==> src/rtl/rocca_s_dbg_pkg.sv <==
// Shared definitions for the Rocca-S debug/CSR path: watchdog FSM encoding and default widths.
package rocca_s_dbg_pkg;

    localparam logic [1:0] ST_IDLE    = 2'b00;
    localparam logic [1:0] ST_SUSPECT = 2'b01;
    localparam logic [1:0] ST_REPORT  = 2'b10;
    localparam logic [1:0] ST_LATCHED = 2'b11;

    localparam int DEF_NUM_SIGS = 5;
    localparam int DEF_THRESH_W = 16;

endpackage

==> src/rtl/rocca_s_deadlock_watchdog_if.sv <==
// Deadlock report port: one snapshot per confirmed deadlock, valid/ready handshake.
// Payload is held stable by the master while valid is high and ready is low.
interface rocca_s_deadlock_watchdog_if
    import rocca_s_dbg_pkg::*;
#(
    parameter int NUM_SIGS = DEF_NUM_SIGS,
    parameter int THRESH_W = DEF_THRESH_W
);
    logic                rpt_valid;
    logic                rpt_ready;
    logic [NUM_SIGS-1:0] rpt_sigs;
    logic [THRESH_W-1:0] rpt_cycles;

    modport master (
        output rpt_valid,
        output rpt_sigs,
        output rpt_cycles,
        input  rpt_ready
    );

    modport slave (
        input  rpt_valid,
        input  rpt_sigs,
        input  rpt_cycles,
        output rpt_ready
    );
endinterface

==> src/rtl/rocca_s_deadlock_watchdog_sat_counter.sv <==
// Blocked-cycle counter: load-1, increment, clear; sticks at all-ones instead of wrapping.
// One-cycle update latency; clear wins over load, load wins over increment.
module rocca_s_sat_counter #(
    parameter int W = 16
) (
    input  logic         clk,
    input  logic         rst_n,
    input  logic         clr,
    input  logic         load1,
    input  logic         inc,
    output logic [W-1:0] count,
    output logic         sat
);
    localparam logic [W-1:0] ONE = W'(1);

    logic [W-1:0] count_q, count_d;

    assign count = count_q;
    assign sat   = &count_q;

    always_comb begin
        count_d = count_q;
        if (clr) begin
            count_d = '0;
        end else if (load1) begin
            count_d = ONE;
        end else if (inc && !sat) begin
            count_d = count_q + ONE;
        end
    end

    always_ff @(posedge clk or negedge rst_n) begin
        if (!rst_n) begin
            count_q <= '0;
        end else begin
            count_q <= count_d;
        end
    end
endmodule

==> src/rtl/rocca_s_deadlock_watchdog.sv <==
// Qualifies the HLS deadlock monitor flag over a programmable window, reports one snapshot
// over valid/ready (valid at cycle c+T, held until accepted) and raises a sticky irq.
module rocca_s_deadlock_watchdog
    import rocca_s_dbg_pkg::*;
#(
    parameter int NUM_SIGS = DEF_NUM_SIGS,
    parameter int THRESH_W = DEF_THRESH_W
) (
    input  logic                          clock,
    input  logic                          reset_n,
    input  logic                          enable,
    input  logic [THRESH_W-1:0]           threshold,
    input  logic                          monitor_block,
    input  logic [NUM_SIGS-1:0]           axis_block_sigs,
    input  logic                          inst_idle,
    input  logic                          clear,
    rocca_s_deadlock_watchdog_if.master   rpt,
    output logic                          deadlock_irq,
    output logic [1:0]                    state_o
);
    localparam logic [THRESH_W-1:0] CNT_ONE = THRESH_W'(1);

    logic [1:0]          state_q, state_d;
    logic [NUM_SIGS-1:0] snap_q, snap_d;
    logic [NUM_SIGS-1:0] rpt_sigs_q, rpt_sigs_d;
    logic [THRESH_W-1:0] rpt_cycles_q, rpt_cycles_d;
    logic                rpt_valid_q, rpt_valid_d;
    logic                irq_q, irq_d;

    logic [THRESH_W-1:0] cnt;
    logic [THRESH_W-1:0] cnt_p1;
    logic                cnt_sat, cnt_clr, cnt_load, cnt_inc;
    logic                hit, confirm;

    rocca_s_sat_counter #(.W(THRESH_W)) u_cnt (
        .clk   (clock),
        .rst_n (reset_n),
        .clr   (cnt_clr),
        .load1 (cnt_load),
        .inc   (cnt_inc),
        .count (cnt),
        .sat   (cnt_sat)
    );

    assign hit     = enable & monitor_block & ~inst_idle & (threshold != '0);
    assign cnt_p1  = cnt + CNT_ONE;
    // A saturated counter never matches, so a threshold lowered below the count never fires.
    assign confirm = !cnt_sat && (cnt_p1 == threshold);

    always_comb begin
        state_d      = state_q;
        snap_d       = snap_q;
        rpt_sigs_d   = rpt_sigs_q;
        rpt_cycles_d = rpt_cycles_q;
        rpt_valid_d  = rpt_valid_q;
        irq_d        = irq_q;
        cnt_clr      = 1'b0;
        cnt_load     = 1'b0;
        cnt_inc      = 1'b0;

        if (clear) begin
            state_d      = ST_IDLE;
            snap_d       = '0;
            rpt_sigs_d   = '0;
            rpt_cycles_d = '0;
            rpt_valid_d  = 1'b0;
            irq_d        = 1'b0;
            cnt_clr      = 1'b1;
        end else begin
            case (state_q)
                ST_IDLE: begin
                    if (hit) begin
                        cnt_load = 1'b1;
                        snap_d   = axis_block_sigs;
                        if (threshold == CNT_ONE) begin
                            state_d      = ST_REPORT;
                            rpt_sigs_d   = axis_block_sigs;
                            rpt_cycles_d = CNT_ONE;
                            rpt_valid_d  = 1'b1;
                            irq_d        = 1'b1;
                        end else begin
                            state_d = ST_SUSPECT;
                        end
                    end
                end
                ST_SUSPECT: begin
                    if (!hit) begin
                        state_d = ST_IDLE;
                        snap_d  = '0;
                        cnt_clr = 1'b1;
                    end else begin
                        cnt_inc = 1'b1;
                        snap_d  = snap_q | axis_block_sigs;
                        if (confirm) begin
                            state_d      = ST_REPORT;
                            rpt_sigs_d   = snap_q | axis_block_sigs;
                            rpt_cycles_d = cnt_p1;
                            rpt_valid_d  = 1'b1;
                            irq_d        = 1'b1;
                        end
                    end
                end
                ST_REPORT: begin
                    if (rpt.rpt_ready) begin
                        rpt_valid_d = 1'b0;
                        state_d     = ST_LATCHED;
                    end
                end
                default: begin
                end
            endcase
        end
    end

    always_ff @(posedge clock or negedge reset_n) begin
        if (!reset_n) begin
            state_q      <= ST_IDLE;
            snap_q       <= '0;
            rpt_sigs_q   <= '0;
            rpt_cycles_q <= '0;
            rpt_valid_q  <= 1'b0;
            irq_q        <= 1'b0;
        end else begin
            state_q      <= state_d;
            snap_q       <= snap_d;
            rpt_sigs_q   <= rpt_sigs_d;
            rpt_cycles_q <= rpt_cycles_d;
            rpt_valid_q  <= rpt_valid_d;
            irq_q        <= irq_d;
        end
    end

    assign rpt.rpt_valid  = rpt_valid_q;
    assign rpt.rpt_sigs   = rpt_sigs_q;
    assign rpt.rpt_cycles = rpt_cycles_q;
    assign deadlock_irq   = irq_q;
    assign state_o        = state_q;
endmodule
==> src/flat_wrapper.sv <==
// flat-port wrapper written by rule: the top's interface ports become plain ports
module rocca_s_deadlock_watchdog_flat import rocca_s_dbg_pkg::*;
#(
    parameter int NUM_SIGS = DEF_NUM_SIGS,
    parameter int THRESH_W = DEF_THRESH_W
)
  (clock, reset_n, enable, threshold, monitor_block, axis_block_sigs, inst_idle, clear, deadlock_irq, state_o, rpt_rpt_valid, rpt_rpt_sigs, rpt_rpt_cycles, rpt_rpt_ready);
  rocca_s_deadlock_watchdog_if #(.NUM_SIGS(NUM_SIGS), .THRESH_W(THRESH_W)) rpt_i ();
  input  logic clock;
  input  logic reset_n;
  input  logic enable;
  input  logic [THRESH_W-1:0] threshold;
  input  logic monitor_block;
  input  logic [NUM_SIGS-1:0] axis_block_sigs;
  input  logic inst_idle;
  input  logic clear;
  output logic deadlock_irq;
  output logic [1:0] state_o;
  output wire logic [$bits(rpt_i.rpt_valid)-1:0] rpt_rpt_valid;
  output wire logic [$bits(rpt_i.rpt_sigs)-1:0] rpt_rpt_sigs;
  output wire logic [$bits(rpt_i.rpt_cycles)-1:0] rpt_rpt_cycles;
  input wire logic [$bits(rpt_i.rpt_ready)-1:0] rpt_rpt_ready;
  assign rpt_rpt_valid = rpt_i.rpt_valid;
  assign rpt_rpt_sigs = rpt_i.rpt_sigs;
  assign rpt_rpt_cycles = rpt_i.rpt_cycles;
  assign rpt_i.rpt_ready = rpt_rpt_ready;
  rocca_s_deadlock_watchdog #(.NUM_SIGS(NUM_SIGS), .THRESH_W(THRESH_W)) u_core (.clock(clock), .reset_n(reset_n), .enable(enable), .threshold(threshold), .monitor_block(monitor_block), .axis_block_sigs(axis_block_sigs), .inst_idle(inst_idle), .clear(clear), .rpt(rpt_i), .deadlock_irq(deadlock_irq), .state_o(state_o));
endmodule
==> config.mk <==
export PLATFORM = asap7
export DESIGN_NAME = rocca_s_deadlock_watchdog_flat
export DESIGN_NICKNAME = d
export VERILOG_FILES = /design/src/rtl/rocca_s_dbg_pkg.sv /design/src/rtl/rocca_s_deadlock_watchdog_if.sv /design/src/rtl/rocca_s_deadlock_watchdog_sat_counter.sv /design/src/rtl/rocca_s_deadlock_watchdog.sv /design/src/flat_wrapper.sv
export SDC_FILE = /design/constraint.sdc
export NUM_CORES = 1
export LEC_CHECK = 0
export BUFFER_PORTS_ARGS = -buffer_cell BUFx4_ASAP7_75t_R
export CAP_MARGIN = 10
export CELL_PAD_IN_SITES_DETAIL_PLACEMENT = 1
export CELL_PAD_IN_SITES_GLOBAL_PLACEMENT = 1
export CORE_AREA = 1 1 12.1 12.3
export CORNER = BC
export CTS_BUF_LIST = BUFx16f_ASAP7_75t_R
export DETAILED_ROUTE_END_ITERATION = 8
export DIE_AREA = 0 0 13.1 13.3
export GPL_TIMING_DRIVEN = 0
export PLACE_DENSITY_LB_ADDON = 0.1
export SYNTH_ARGS = -nofsm -noshare
export SYNTH_HDL_FRONTEND = slang
export SYNTH_SLANG_ARGS = --single-unit
==> constraint.sdc <==
# times in ps, capacitances in fF
create_clock -name clock -period 300 [get_ports clock]
set_input_delay 60 -clock clock [delete_from_list [all_inputs] [get_ports clock]]
set_output_delay 60 -clock clock [all_outputs]
set_load 3 [all_outputs]
==> results of run 1 <==
## sequential cells by signal, indices dropped and copies added (netlist names)
register,flops
u_core.snap_q,5
u_core.rpt.rpt_cycles,16
u_core.rpt.rpt_valid,1
u_core.state_o,2
u_core.u_cnt.count,16
u_core.rpt.rpt_sigs,5
u_core.deadlock_irq,1
## final cells by class
cell class / instances / share of cell area
tap: 82 / 0.0385
inverter: 41 / 0.0289
clock buffer: 5 / 0.0259
multi-input combinational: 248 / 0.438
sequential: 46 / 0.281
buffer: 29 / 0.0458
timing repair buffer: 67 / 0.106
clock inverter: 3 / 0.00329
tie: 46 / 0.0324
## layout by cell type, fill, tap and decap left out, types with 10 or more instances in the layout
master	n
OAI21x1	11
NAND2x1	21
NOR2x1	10
OR3x1	16
OA211x2	26
OA21x2	14
DFFASRHQNx1	46
OR2x2	11
XNOR2x2	10
AND2x2	15
BUFx4	51
TIEHIx1	46
OR4x1	12
INVx1	42
BUFx3	18
AO21x2	19
BUFx2	17
AND3x1	27
## cells by family (layout without fill, tap and decap cells)
| kind of cell | after synthesis | in the layout |
|---|---|---|
| flip-flops | 46 | 46 |
| buffers and inverters | 72 | 145 |
| other | 1 | 46 |
| XOR/XNOR | 19 | 19 |
| AO/OA/AOI/OAI | 100 | 100 |
| AND/OR/NAND/NOR | 129 | 129 |
## critical path: cells and delay by family, from the launching register on
kind	cells	cell delay [ps]
simple gates	4	136
flops	1	56
buf+inv	2	38
compound gates	2	35
xor+xnor	1	20
## routing by layer
| layer | vias to the layer above | part of all wire |
|---|---|---|
| M2 | 2146 | 0.41 |
| M4 | 35 | 0.065 |
| M3 | 155 | 0.49 |
| M1 | 1460 | - |
| M5 | 0 | 0.030 |
| M7 | - | 0 |
| M6 | 0 | 0 |
## final timing paths
kind,endpoint,slack [ps]
max,u_core.rpt.rpt_sigs[0],-4
min,u_core.rpt.rpt_cycles[5],39
max reg2reg,u_core.rpt.rpt_sigs[0],-4
min reg2reg,u_core.rpt.rpt_cycles[5],39
max in group asynchronous,u_core.u_cnt.count[12],237
min in group asynchronous,u_core.rpt.rpt_sigs[0],42
## timing repair
action | 4_1_cts | 5_1_grt
hold buffers | 0 | 0
setup endpoints to repair | 33 | 23
pin swaps | 7 | 8
cloned | 1 | 1
endpoints found under the hold margin | 0 | 0
gates resized for setup | 12 | 6
setup buffers | 8 | 6
## power breakdown
part | total [W] | internal (W) | switching (W)
registers | 0.000197 | 0.000186 | 0.0000104
logic | 0.000408 | 0.000188 | 0.000220
clock network | 0.000253 | 0.000156 | 0.0000970
## per-stage QoR
step,hold WS [ps],total power (W),worst slack [ps]
2_1_floorplan,36.9,0.000494,-0.660
3_5_place_dp,38.5,0.000594,-20.1
5_1_grt,40.6,0.000890,-11.2
6_report,38.6,0.000858,-4.49
3_3_place_gp,39.1,0.000592,-19.3
4_1_cts,38.7,0.000865,-7.43
==> results.ini, run 1 <==
[floorplan]
die_h_um = 13.3
io_pins = 53
die-area_sq_um = 174
coreArea_sq_um = 123
initial_core_util = 0.399
die_x_um = 13.1
rows = 41

[clock_network]
numClockSinks = 46
clk_latency_ps = 34
numCtsBuffers = 5
cts_tree = built
htreeDepth = 2
root_buffer = BUFx16f
clockBufferDepth = 2
clkSlewWorstSetupHoldPaths_ps = 10

[worst_hold_path]
hp-class = reg2reg
holdPathStages = 1
min_from = u_core.rpt.rpt_cycles[5]

[detailed_routing]
firstDrtPassIters = 4
wl_m3_um = 564
wire_per_inst_um = 2.03
postRouteAntennaNets = 0
vias = 3796
vias_per_cell = 6.69
wl_m4_um = 75
route.detailed.drc = 0
drt_first_iter_violations = 70
wl_mm = 1.15
wl_m2_um = 478

[final_layout]
areaGrowthSynthToFinish_pct = 26.9
final_cells = 567
final_cell_area_sq_um = 62.0
post-route-util = 0.506
fillers = 845
nets = 512
diodes = 0
final_layout_size_suffix_gt1_frac = 0.443
multi_input_area_sq_um = 27.1
seqCellArea_sq_um = 17.4

[global_route]
grt_max_degree = 47
use_m4 = 0.0184
grt.busiest_layer = M2
grt.total_usage = 0.0808
overflow = 0
m3_usage = 0.161
grt_pass1_vias = 3675
grt_pass1_wl_mm = 1.81
gr-usage-m2 = 0.194

[synth]
synth_compound_gate_area_share = 0.240
synth_adder_area_share = 0
synth_xor_xnor_area_share = 0.0629
ys_ff_latch = 46
synth.top_cell.area_share = 0.357
yosys_warnings = 1
synthMostInstantiatedCell = DFFASRHQNx1
synthTopCellsByArea = DFFASRHQNx1 (36%), OA211x2 (6.2%), AND3x1 (4.8%)
synth_common_cells = DFFASRHQNx1 (46), INVx1 (41), AND3x1 (27), OA211x2 (26), BUFx2 (23)
syn_area_sq_um = 48.9
yosys.area.top_type = DFFASRHQNx1
avgSynthCellArea_sq_um = 0.133
synthCells = 367
synthFlopType = DFFASRHQNx1
synth_comb_area_leader = simple AND/OR/NAND/NOR gates
ys_seq_area_frac = 0.357
synth-async-reset-ratio = 1.00
synth.distinct_cells = 38
yosys.area_share.simple = 0.249

[timing]
final-hold-violation-count = 0
rsz0062_at_grt = true
fin_ws_ps = -4.49
clock_skew_ps = 3.65
period_share = 1.01
max_slew_margin = 0.730
slew_viol_final = 0
tightest_slew_ps = 86.5
tns_ps = -67.0
period_needed_ps = 304
clock.fmax_mhz = 3280
report.final.setup_viol = 20

[setup_path]
path_class = reg2reg
worstSetupStartpointType = flop
crit_start = u_core.u_cnt.count[7]
ff2ff_path_depth = 9
cp_slowest_cell = DFFASRHQNx1
endpoint_kind = flop
path_max_fanout = 10
arrival_ps = 323
cp.required_ps = 319
max_stage_delay_ps = 56
crit-reg2reg-launch = u_core.u_cnt.count[7]
path_cells = OR3x1 > BUFx4f > OR3x2 > OR4x2 > XNOR2x1 > OR5x2 > OAI21x1 > BUFx6f > AO21x2

[placement]
placed_area_sq_um = 58.4
hpwl_um = 884
gp_routability_congestion = 0.532
placed_cells = 545
io_buffers = 51

[pwr]
leakagePower_nw = 36.6
power_density_nw_per_um2 = 13800
peakVddDrop_mv = 9.33

[outcome]
status = finished with violations
violations = setup timing

[job]
max_cap_violations = 0

No activity file was read; power rests on OpenSTA's default activity.
==> inputs of run 2 (changes only) <==
clock period = 280 ps   (was 300 ps; I/O delays follow)
==> run 2 against run 1 <==
  * The run still ends with setup timing unresolved
  * Combinational power up 9.3%
  * Die area unchanged
  * Maximum frequency up 0.69%
  * Critical path depth unchanged
  * Sequential share of layout area down 0.29 points
  * Via count up 3.7%
  * Critical endpoint is now u_core.rpt.rpt_cycles[3]
==> results.ini, run 2 (synthesized netlist as in run 1, its figures left out) <==
[outcome]
status = finished with violations
violations = setup timing

[clock_network]
clockBufferDepth = 2  ; unchanged
holdBufCountCts = 0  ; unchanged
root_buffer = BUFx16f
numCtsBuffers = 5  ; unchanged
numClockSinks = 46  ; unchanged
cts_tree = built
htreeDepth = 2  ; unchanged
clkSlewWorstSetupHoldPaths_ps = 13  ; +3 ps
clk_latency_ps = 34  ; about the same

[placement]
gp_routability_congestion = 0.536  ; +0.75%
io_buffers = 51  ; unchanged
placed_cells = 545  ; unchanged
placed_area_sq_um = 58.6  ; +0.22%
hpwl_um = 890  ; +0.69%

[floorplan]
die_x_um = 13.1  ; unchanged
die_h_um = 13.3  ; unchanged
die-area_sq_um = 174  ; unchanged
rows = 41  ; unchanged
initial_core_util = 0.399  ; unchanged
coreArea_sq_um = 123  ; unchanged
io_pins = 53  ; unchanged

[setup_path]
worstSetupStartpointType = flop
path_cells = OR5x1 > BUFx6f > OR3x1 > OR4x2 > XNOR2x1 > OR5x2 > OAI21x1 > BUFx3 > AO21x2
crit_start = u_core.u_cnt.count[0]
cp.required_ps = 298  ; -20 ps
cp_slowest_cell = DFFASRHQNx1
endpoint_kind = flop
path_max_fanout = 8  ; -2
max_stage_delay_ps = 52  ; -4 ps
arrival_ps = 321  ; -3 ps
path_class = reg2reg
crit_buf_inv = 2  ; unchanged
crit-reg2reg-launch = u_core.u_cnt.count[0]
crit_family = simple AND/OR/NAND/NOR gates

[final_layout]
areaGrowthSynthToFinish_pct = 28.3
final_layout_size_suffix_gt1_frac = 0.449  ; +0.00589
fillers = 856  ; +1.3%
nets = 519  ; +1.4%
final_cells = 574  ; +1.2%
mostFrequentLayoutCells = BUFx4 (51), DFFASRHQNx1 (46), TIEHIx1 (46), INVx1 (42), AND3x1 (27)
diodes = 0  ; unchanged
post-route-util = 0.511  ; +0.00523
layout_commonest_cell = BUFx4
final_cell_area_sq_um = 62.7  ; +1.0%

[timing]
slew_viol_final = 0  ; unchanged
tns_ps = -451  ; -384 ps
holdWs_ps = 32.1  ; -6.54 ps
fin_ws_ps = -22.4  ; -17.9 ps
period_share = 1.08  ; +0.0651
report.final.setup_viol = 24  ; +20%
clock.fmax_mhz = 3310  ; +0.69%
final-hold-violation-count = 0  ; unchanged
rsz0062_at_grt = true
clock_skew_ps = 3.71  ; +0.0571 ps
period_needed_ps = 302  ; -2.08 ps
tightest_slew_ps = 111  ; +24.1 ps
max_slew_margin = 0.655  ; -0.0752

[detailed_routing]
route.detailed.drc = 0  ; unchanged
vias_per_cell = 6.86  ; +2.4%
postRouteAntennaNets = 0  ; unchanged
top_layer = M5
wire_per_inst_um = 2.09  ; +3.0%
vias = 3936  ; +3.7%
wl_m2_um = 477  ; -0.21%
wl_mm = 1.20  ; +4.2%
firstDrtPassIters = 2  ; -2
wl_m3_um = 577  ; +2.3%
drt_first_iter_violations = 96  ; +37%
wl_m4_um = 111  ; +48%

[pwr]
peakVddDrop_mv = 10.2  ; +9.5%
leakagePower_nw = 37.8  ; +3.0%
power_density_nw_per_um2 = 14800  ; +7.2%

[global_route]
overflow = 0  ; unchanged
grt_pass1_wl_mm = 1.89  ; +4.7%
grt_max_degree = 47  ; unchanged
grt_pass1_vias = 3733  ; +1.6%
grt.total_usage = 0.0849  ; +0.00418

[job]
max_cap_violations = 0  ; unchanged

[worst_hold_path]
hp-class = in2async

## run 2: what timing repair did
item,4_1_cts,5_1_grt
endpoints found under the setup margin,40,28
pin swaps,13,2
gates resized for setup,9,5
setup buffers,17,3
cloned,1,1
## run 2: worst reg2reg max path: stages (launching register included)
cell	delay [ps]
DFFASRHQNx1	52
OR5x1	35
BUFx6f	17
OR3x1	26
OR4x2	35
XNOR2x1	21
OR5x2	44
OAI21x1	21
BUFx3	20
AO21x2	15
## run 2: power breakdown
part	leakage [nW]	total, W	internal [W]	switching, W
combinational	31.3	0.000446	0.000207	0.000239
clock	1.76	0.000273	0.000167	0.000105
sequential	4.69	0.000211	0.000200	0.0000113
total	37.8	0.000929	0.000574	0.000356
## run 2: path summary, 6_finish.rpt
path                                            end  slack (ps)  cells after the start
hold reg to reg            u_core.rpt.rpt_cycles[5]          39                      1
max in group asynchronous     u_core.u_cnt.count[4]         213                      1
hold / removal               u_core.u_cnt.count[13]          32                      1
setup reg to reg           u_core.rpt.rpt_cycles[3]         -22                      9
setup / recovery           u_core.rpt.rpt_cycles[3]         -22                      9
min in group clock         u_core.rpt.rpt_cycles[5]          39                      1
## run 2: final cells by class
class | instances | area (sq um) | share of cell area
Inverter | 41 | 1.79 | 0.0286
Clock buffer | 5 | 1.60 | 0.0256
Clock inverter | 3 | 0.204 | 0.00326
Sequential cell | 46 | 17.4 | 0.278
Tap cell | 82 | 2.39 | 0.0381
Timing Repair Buffer | 73 | 7.19 | 0.115
Buffer | 30 | 2.92 | 0.0465
Tie cell | 46 | 2.01 | 0.0321
Multi-Input combinational cell | 248 | 27.1 | 0.433
## run 2: per-layer routing
metal  global-route usage  up-vias
M7                      0        -
M6                      0        0
M5                 0.0215        0
M4                 0.0199       36
M3                  0.167      217
M2                  0.209     2207
M1                      -     1476
## run 2: per-stage QoR
stage	setup WS (ps)	total power, W
2_1_floorplan	-20.4	0.000533
3_3_place_gp	-36.3	0.000637
6_report	-22.4	0.000929
3_5_place_dp	-38.0	0.000640
4_1_cts	-25.3	0.000929
5_1_grt	-29.5	0.000965
==> inputs of run 3 (changes only) <==
CORE_AREA = 1 1 11.9 12.1   (was 1 1 12.1 12.3)
DIE_AREA = 0 0 12.9 13.1   (was 0 0 13.1 13.3)
==> run 3 against run 2 <==
  * Core utilization rose by 2.0 points
  * Clock power down 4%
  * Critical path type unchanged
  * First-iteration DRC count is 19% higher
  * Sequential share of layout area rose by 0.16 points
  * Sequential power hardly changed
  * Largest cell class unchanged
  * Register-to-register slack worse by 4 ps
  * Cell area decreased by 0.58%
  * Routed wire length fell by 2.7%
  * Highest routed layer unchanged
  * Global-route usage up 0.11 points
  * Hold slack worse by 4.6 ps
  * The flow still finishes with violations (setup timing)
==> results.ini, run 3 (synthesized netlist as in run 1, its figures left out) <==
[pwr]
pwr-share-seq = 0.228  ; about the same
p_switching_w = 0.000350  ; -1.5%
clkPwrFrac = 0.283  ; -0.010
leakagePower_nw = 36.9  ; -2.4%
power.share.switching = 0.378  ; -0.00497
p_comb_frac = 0.489  ; +0.009
power_density_nw_per_um2 = 14900  ; +0.34%
p_int_w = 0.000577  ; +0.56%
peakVddDrop_mv = 9.63  ; -5.7%

[detailed_routing]
wl_mm = 1.17  ; -2.7%
drt_first_iter_violations = 114  ; +19%
vias = 3830  ; -2.7%
wl_m3_um = 590  ; +2.3%
route.detailed.drc = 0  ; unchanged
wl_m2_um = 458  ; -4.0%
vias_per_cell = 6.73  ; -1.8%
wl_m4_um = 90  ; -19%
postRouteAntennaNets = 0  ; unchanged
wire_per_inst_um = 2.05  ; -1.9%
firstDrtPassIters = 4  ; +2

[clock_network]
numCtsBuffers = 5  ; unchanged
root_buffer = BUFx16f
clk_latency_ps = 33  ; about the same
holdBufCountCts = 0  ; unchanged
htreeDepth = 2  ; unchanged
cts_tree = built
clkSlewWorstSetupHoldPaths_ps = 9  ; -3 ps
numClockSinks = 46  ; unchanged
clockBufferDepth = 2  ; unchanged

[final_layout]
post-route-util = 0.532  ; +0.0201
diodes = 0  ; unchanged
areaGrowthSynthToFinish_pct = 27.5
layout_commonest_cell = BUFx4
nets = 517  ; -0.39%
mostFrequentLayoutCells = BUFx4 (51), DFFASRHQNx1 (46), TIEHIx1 (46), INVx1 (41), AND3x1 (27)
final_cells = 569  ; -0.87%
final_layout_size_suffix_gt1_frac = 0.448  ; -0.00133

[setup_path]
arrival_ps = 324  ; +3 ps
cp.required_ps = 297  ; -2 ps
endpoint_kind = flop
path_class = reg2reg
path_max_fanout = 9  ; +1
worstSetupStartpointType = flop

[placement]
io_buffers = 51  ; unchanged
gp_routability_congestion = 0.542  ; +0.97%
placed_cells = 543  ; -0.37%
preCtsSetupSlack_ps = -36.9  ; +1.13 ps
hpwl_um = 889  ; about the same

[floorplan]
die-area_sq_um = 169  ; -3.0%
die_x_um = 12.9  ; -1.5%
rows = 40  ; -2.4%
initial_core_util = 0.417  ; +0.0181
die_h_um = 13.1  ; -1.5%
coreArea_sq_um = 117  ; -4.3%
io_pins = 53  ; unchanged

[timing]
max_slew_margin = 0.545  ; -0.110
tns_ps = -555  ; -104 ps
fin_ws_ps = -26.8  ; -4.35 ps
clock.fmax_mhz = 3260  ; -1.4%
period_share = 1.10  ; +0.0155
report.final.setup_viol = 25  ; +4.2%
rsz0062_at_grt = true
final-hold-violation-count = 0  ; unchanged
tightest_slew_ps = 146  ; +35.2 ps
clock_skew_ps = 2.76  ; -0.948 ps
slew_viol_final = 0  ; unchanged
period_needed_ps = 307  ; +4.35 ps

[global_route]
grt_max_degree = 47  ; unchanged
grt.total_usage = 0.0861  ; +0.00113
grt_pass1_vias = 3667  ; -1.8%
overflow = 0  ; unchanged
grt_pass1_wl_mm = 1.83  ; -3.4%

[outcome]
status = finished with violations
violations = setup timing

[job]
max_cap_violations = 0  ; unchanged

[worst_hold_path]
hp-class = in2async

run 3: path summary, 6_finish.rpt:
kind / startpoint / to / slack [ps] / cells after the start
max: u_core.u_cnt.count[6] / u_core.rpt.rpt_cycles[5] / -27 / 11
min: reset_n / u_core.u_cnt.count[13] / 28 / 1
max reg2reg: u_core.u_cnt.count[6] / u_core.rpt.rpt_cycles[5] / -27 / 11
min reg2reg: u_core.rpt.rpt_cycles[5] / u_core.rpt.rpt_cycles[5] / 39 / 1
max in group asynchronous: reset_n / u_core.u_cnt.count[4] / 202 / 1
min in group clock: u_core.rpt.rpt_cycles[5] / u_core.rpt.rpt_cycles[5] / 39 / 1
run 3: power by group through the flow:
stage / logic, W / registers (W) / clock network, W
2_1_floorplan: 0.000319 / 0.000213 / 0
3_3_place_gp: 0.000421 / 0.000214 / 0
3_5_place_dp: 0.000425 / 0.000215 / 0
4_1_cts: 0.000455 / 0.000212 / 0.000264
5_1_grt: 0.000476 / 0.000213 / 0.000272
6_report: 0.000453 / 0.000211 / 0.000262
run 3: metal layers:
| metal | GRT usage | up-vias | part of all wire |
|---|---|---|---|
| M5 | 0.0206 | 0 | 0.026 |
| M2 | 0.196 | 2151 | 0.39 |
| M1 | - | 1471 | - |
| M6 | 0 | 0 | 0 |
| M7 | 0 | - | 0 |
| M4 | 0.0216 | 35 | 0.077 |
| M3 | 0.181 | 173 | 0.50 |
run 3: stage by stage:
step	hold WS [ps]	cell area [sq um]	power, W
finish	27.5	62.3	0.000927
global placement	39.1	58.5	0.000636
CTS	37.9	62.2	0.000931
global route	28.2	62.3	0.000961
detailed placement	38.9	58.5	0.000640
floorplan	36.9	51.0	0.000533
run 3: cell type report:
cell class              count  area [sq um]
inverters                  41          1.79
multi-input cells         248          27.1
clock buffers               5          1.60
fillers                   846          54.9
flip-flops and latches     46          17.4
repair buffers             71          7.10
tie cells                  46          2.01
well taps                  80          2.33
plain buffers              30          2.78
clock inverters             2         0.117
run 3: worst max-delay path: stages (launching register included):
cell	delay (ps)
DFFASRHQNx1	38
BUFx3	21
OR3x1	22
BUFx3	20
OR3x1	31
OR4x2	35
XNOR2x1	19
OR5x2	39
BUFx3	18
BUFx6f	13
OR4x1	25
OAI21x1	6
run 3: repair_timing:
action                     in CTS  in global routing
pin swaps                      20                  5
gates cloned                    3                  0
gates resized for setup         9                  2
setup endpoints to repair      40                 28
setup buffers                  15                  2
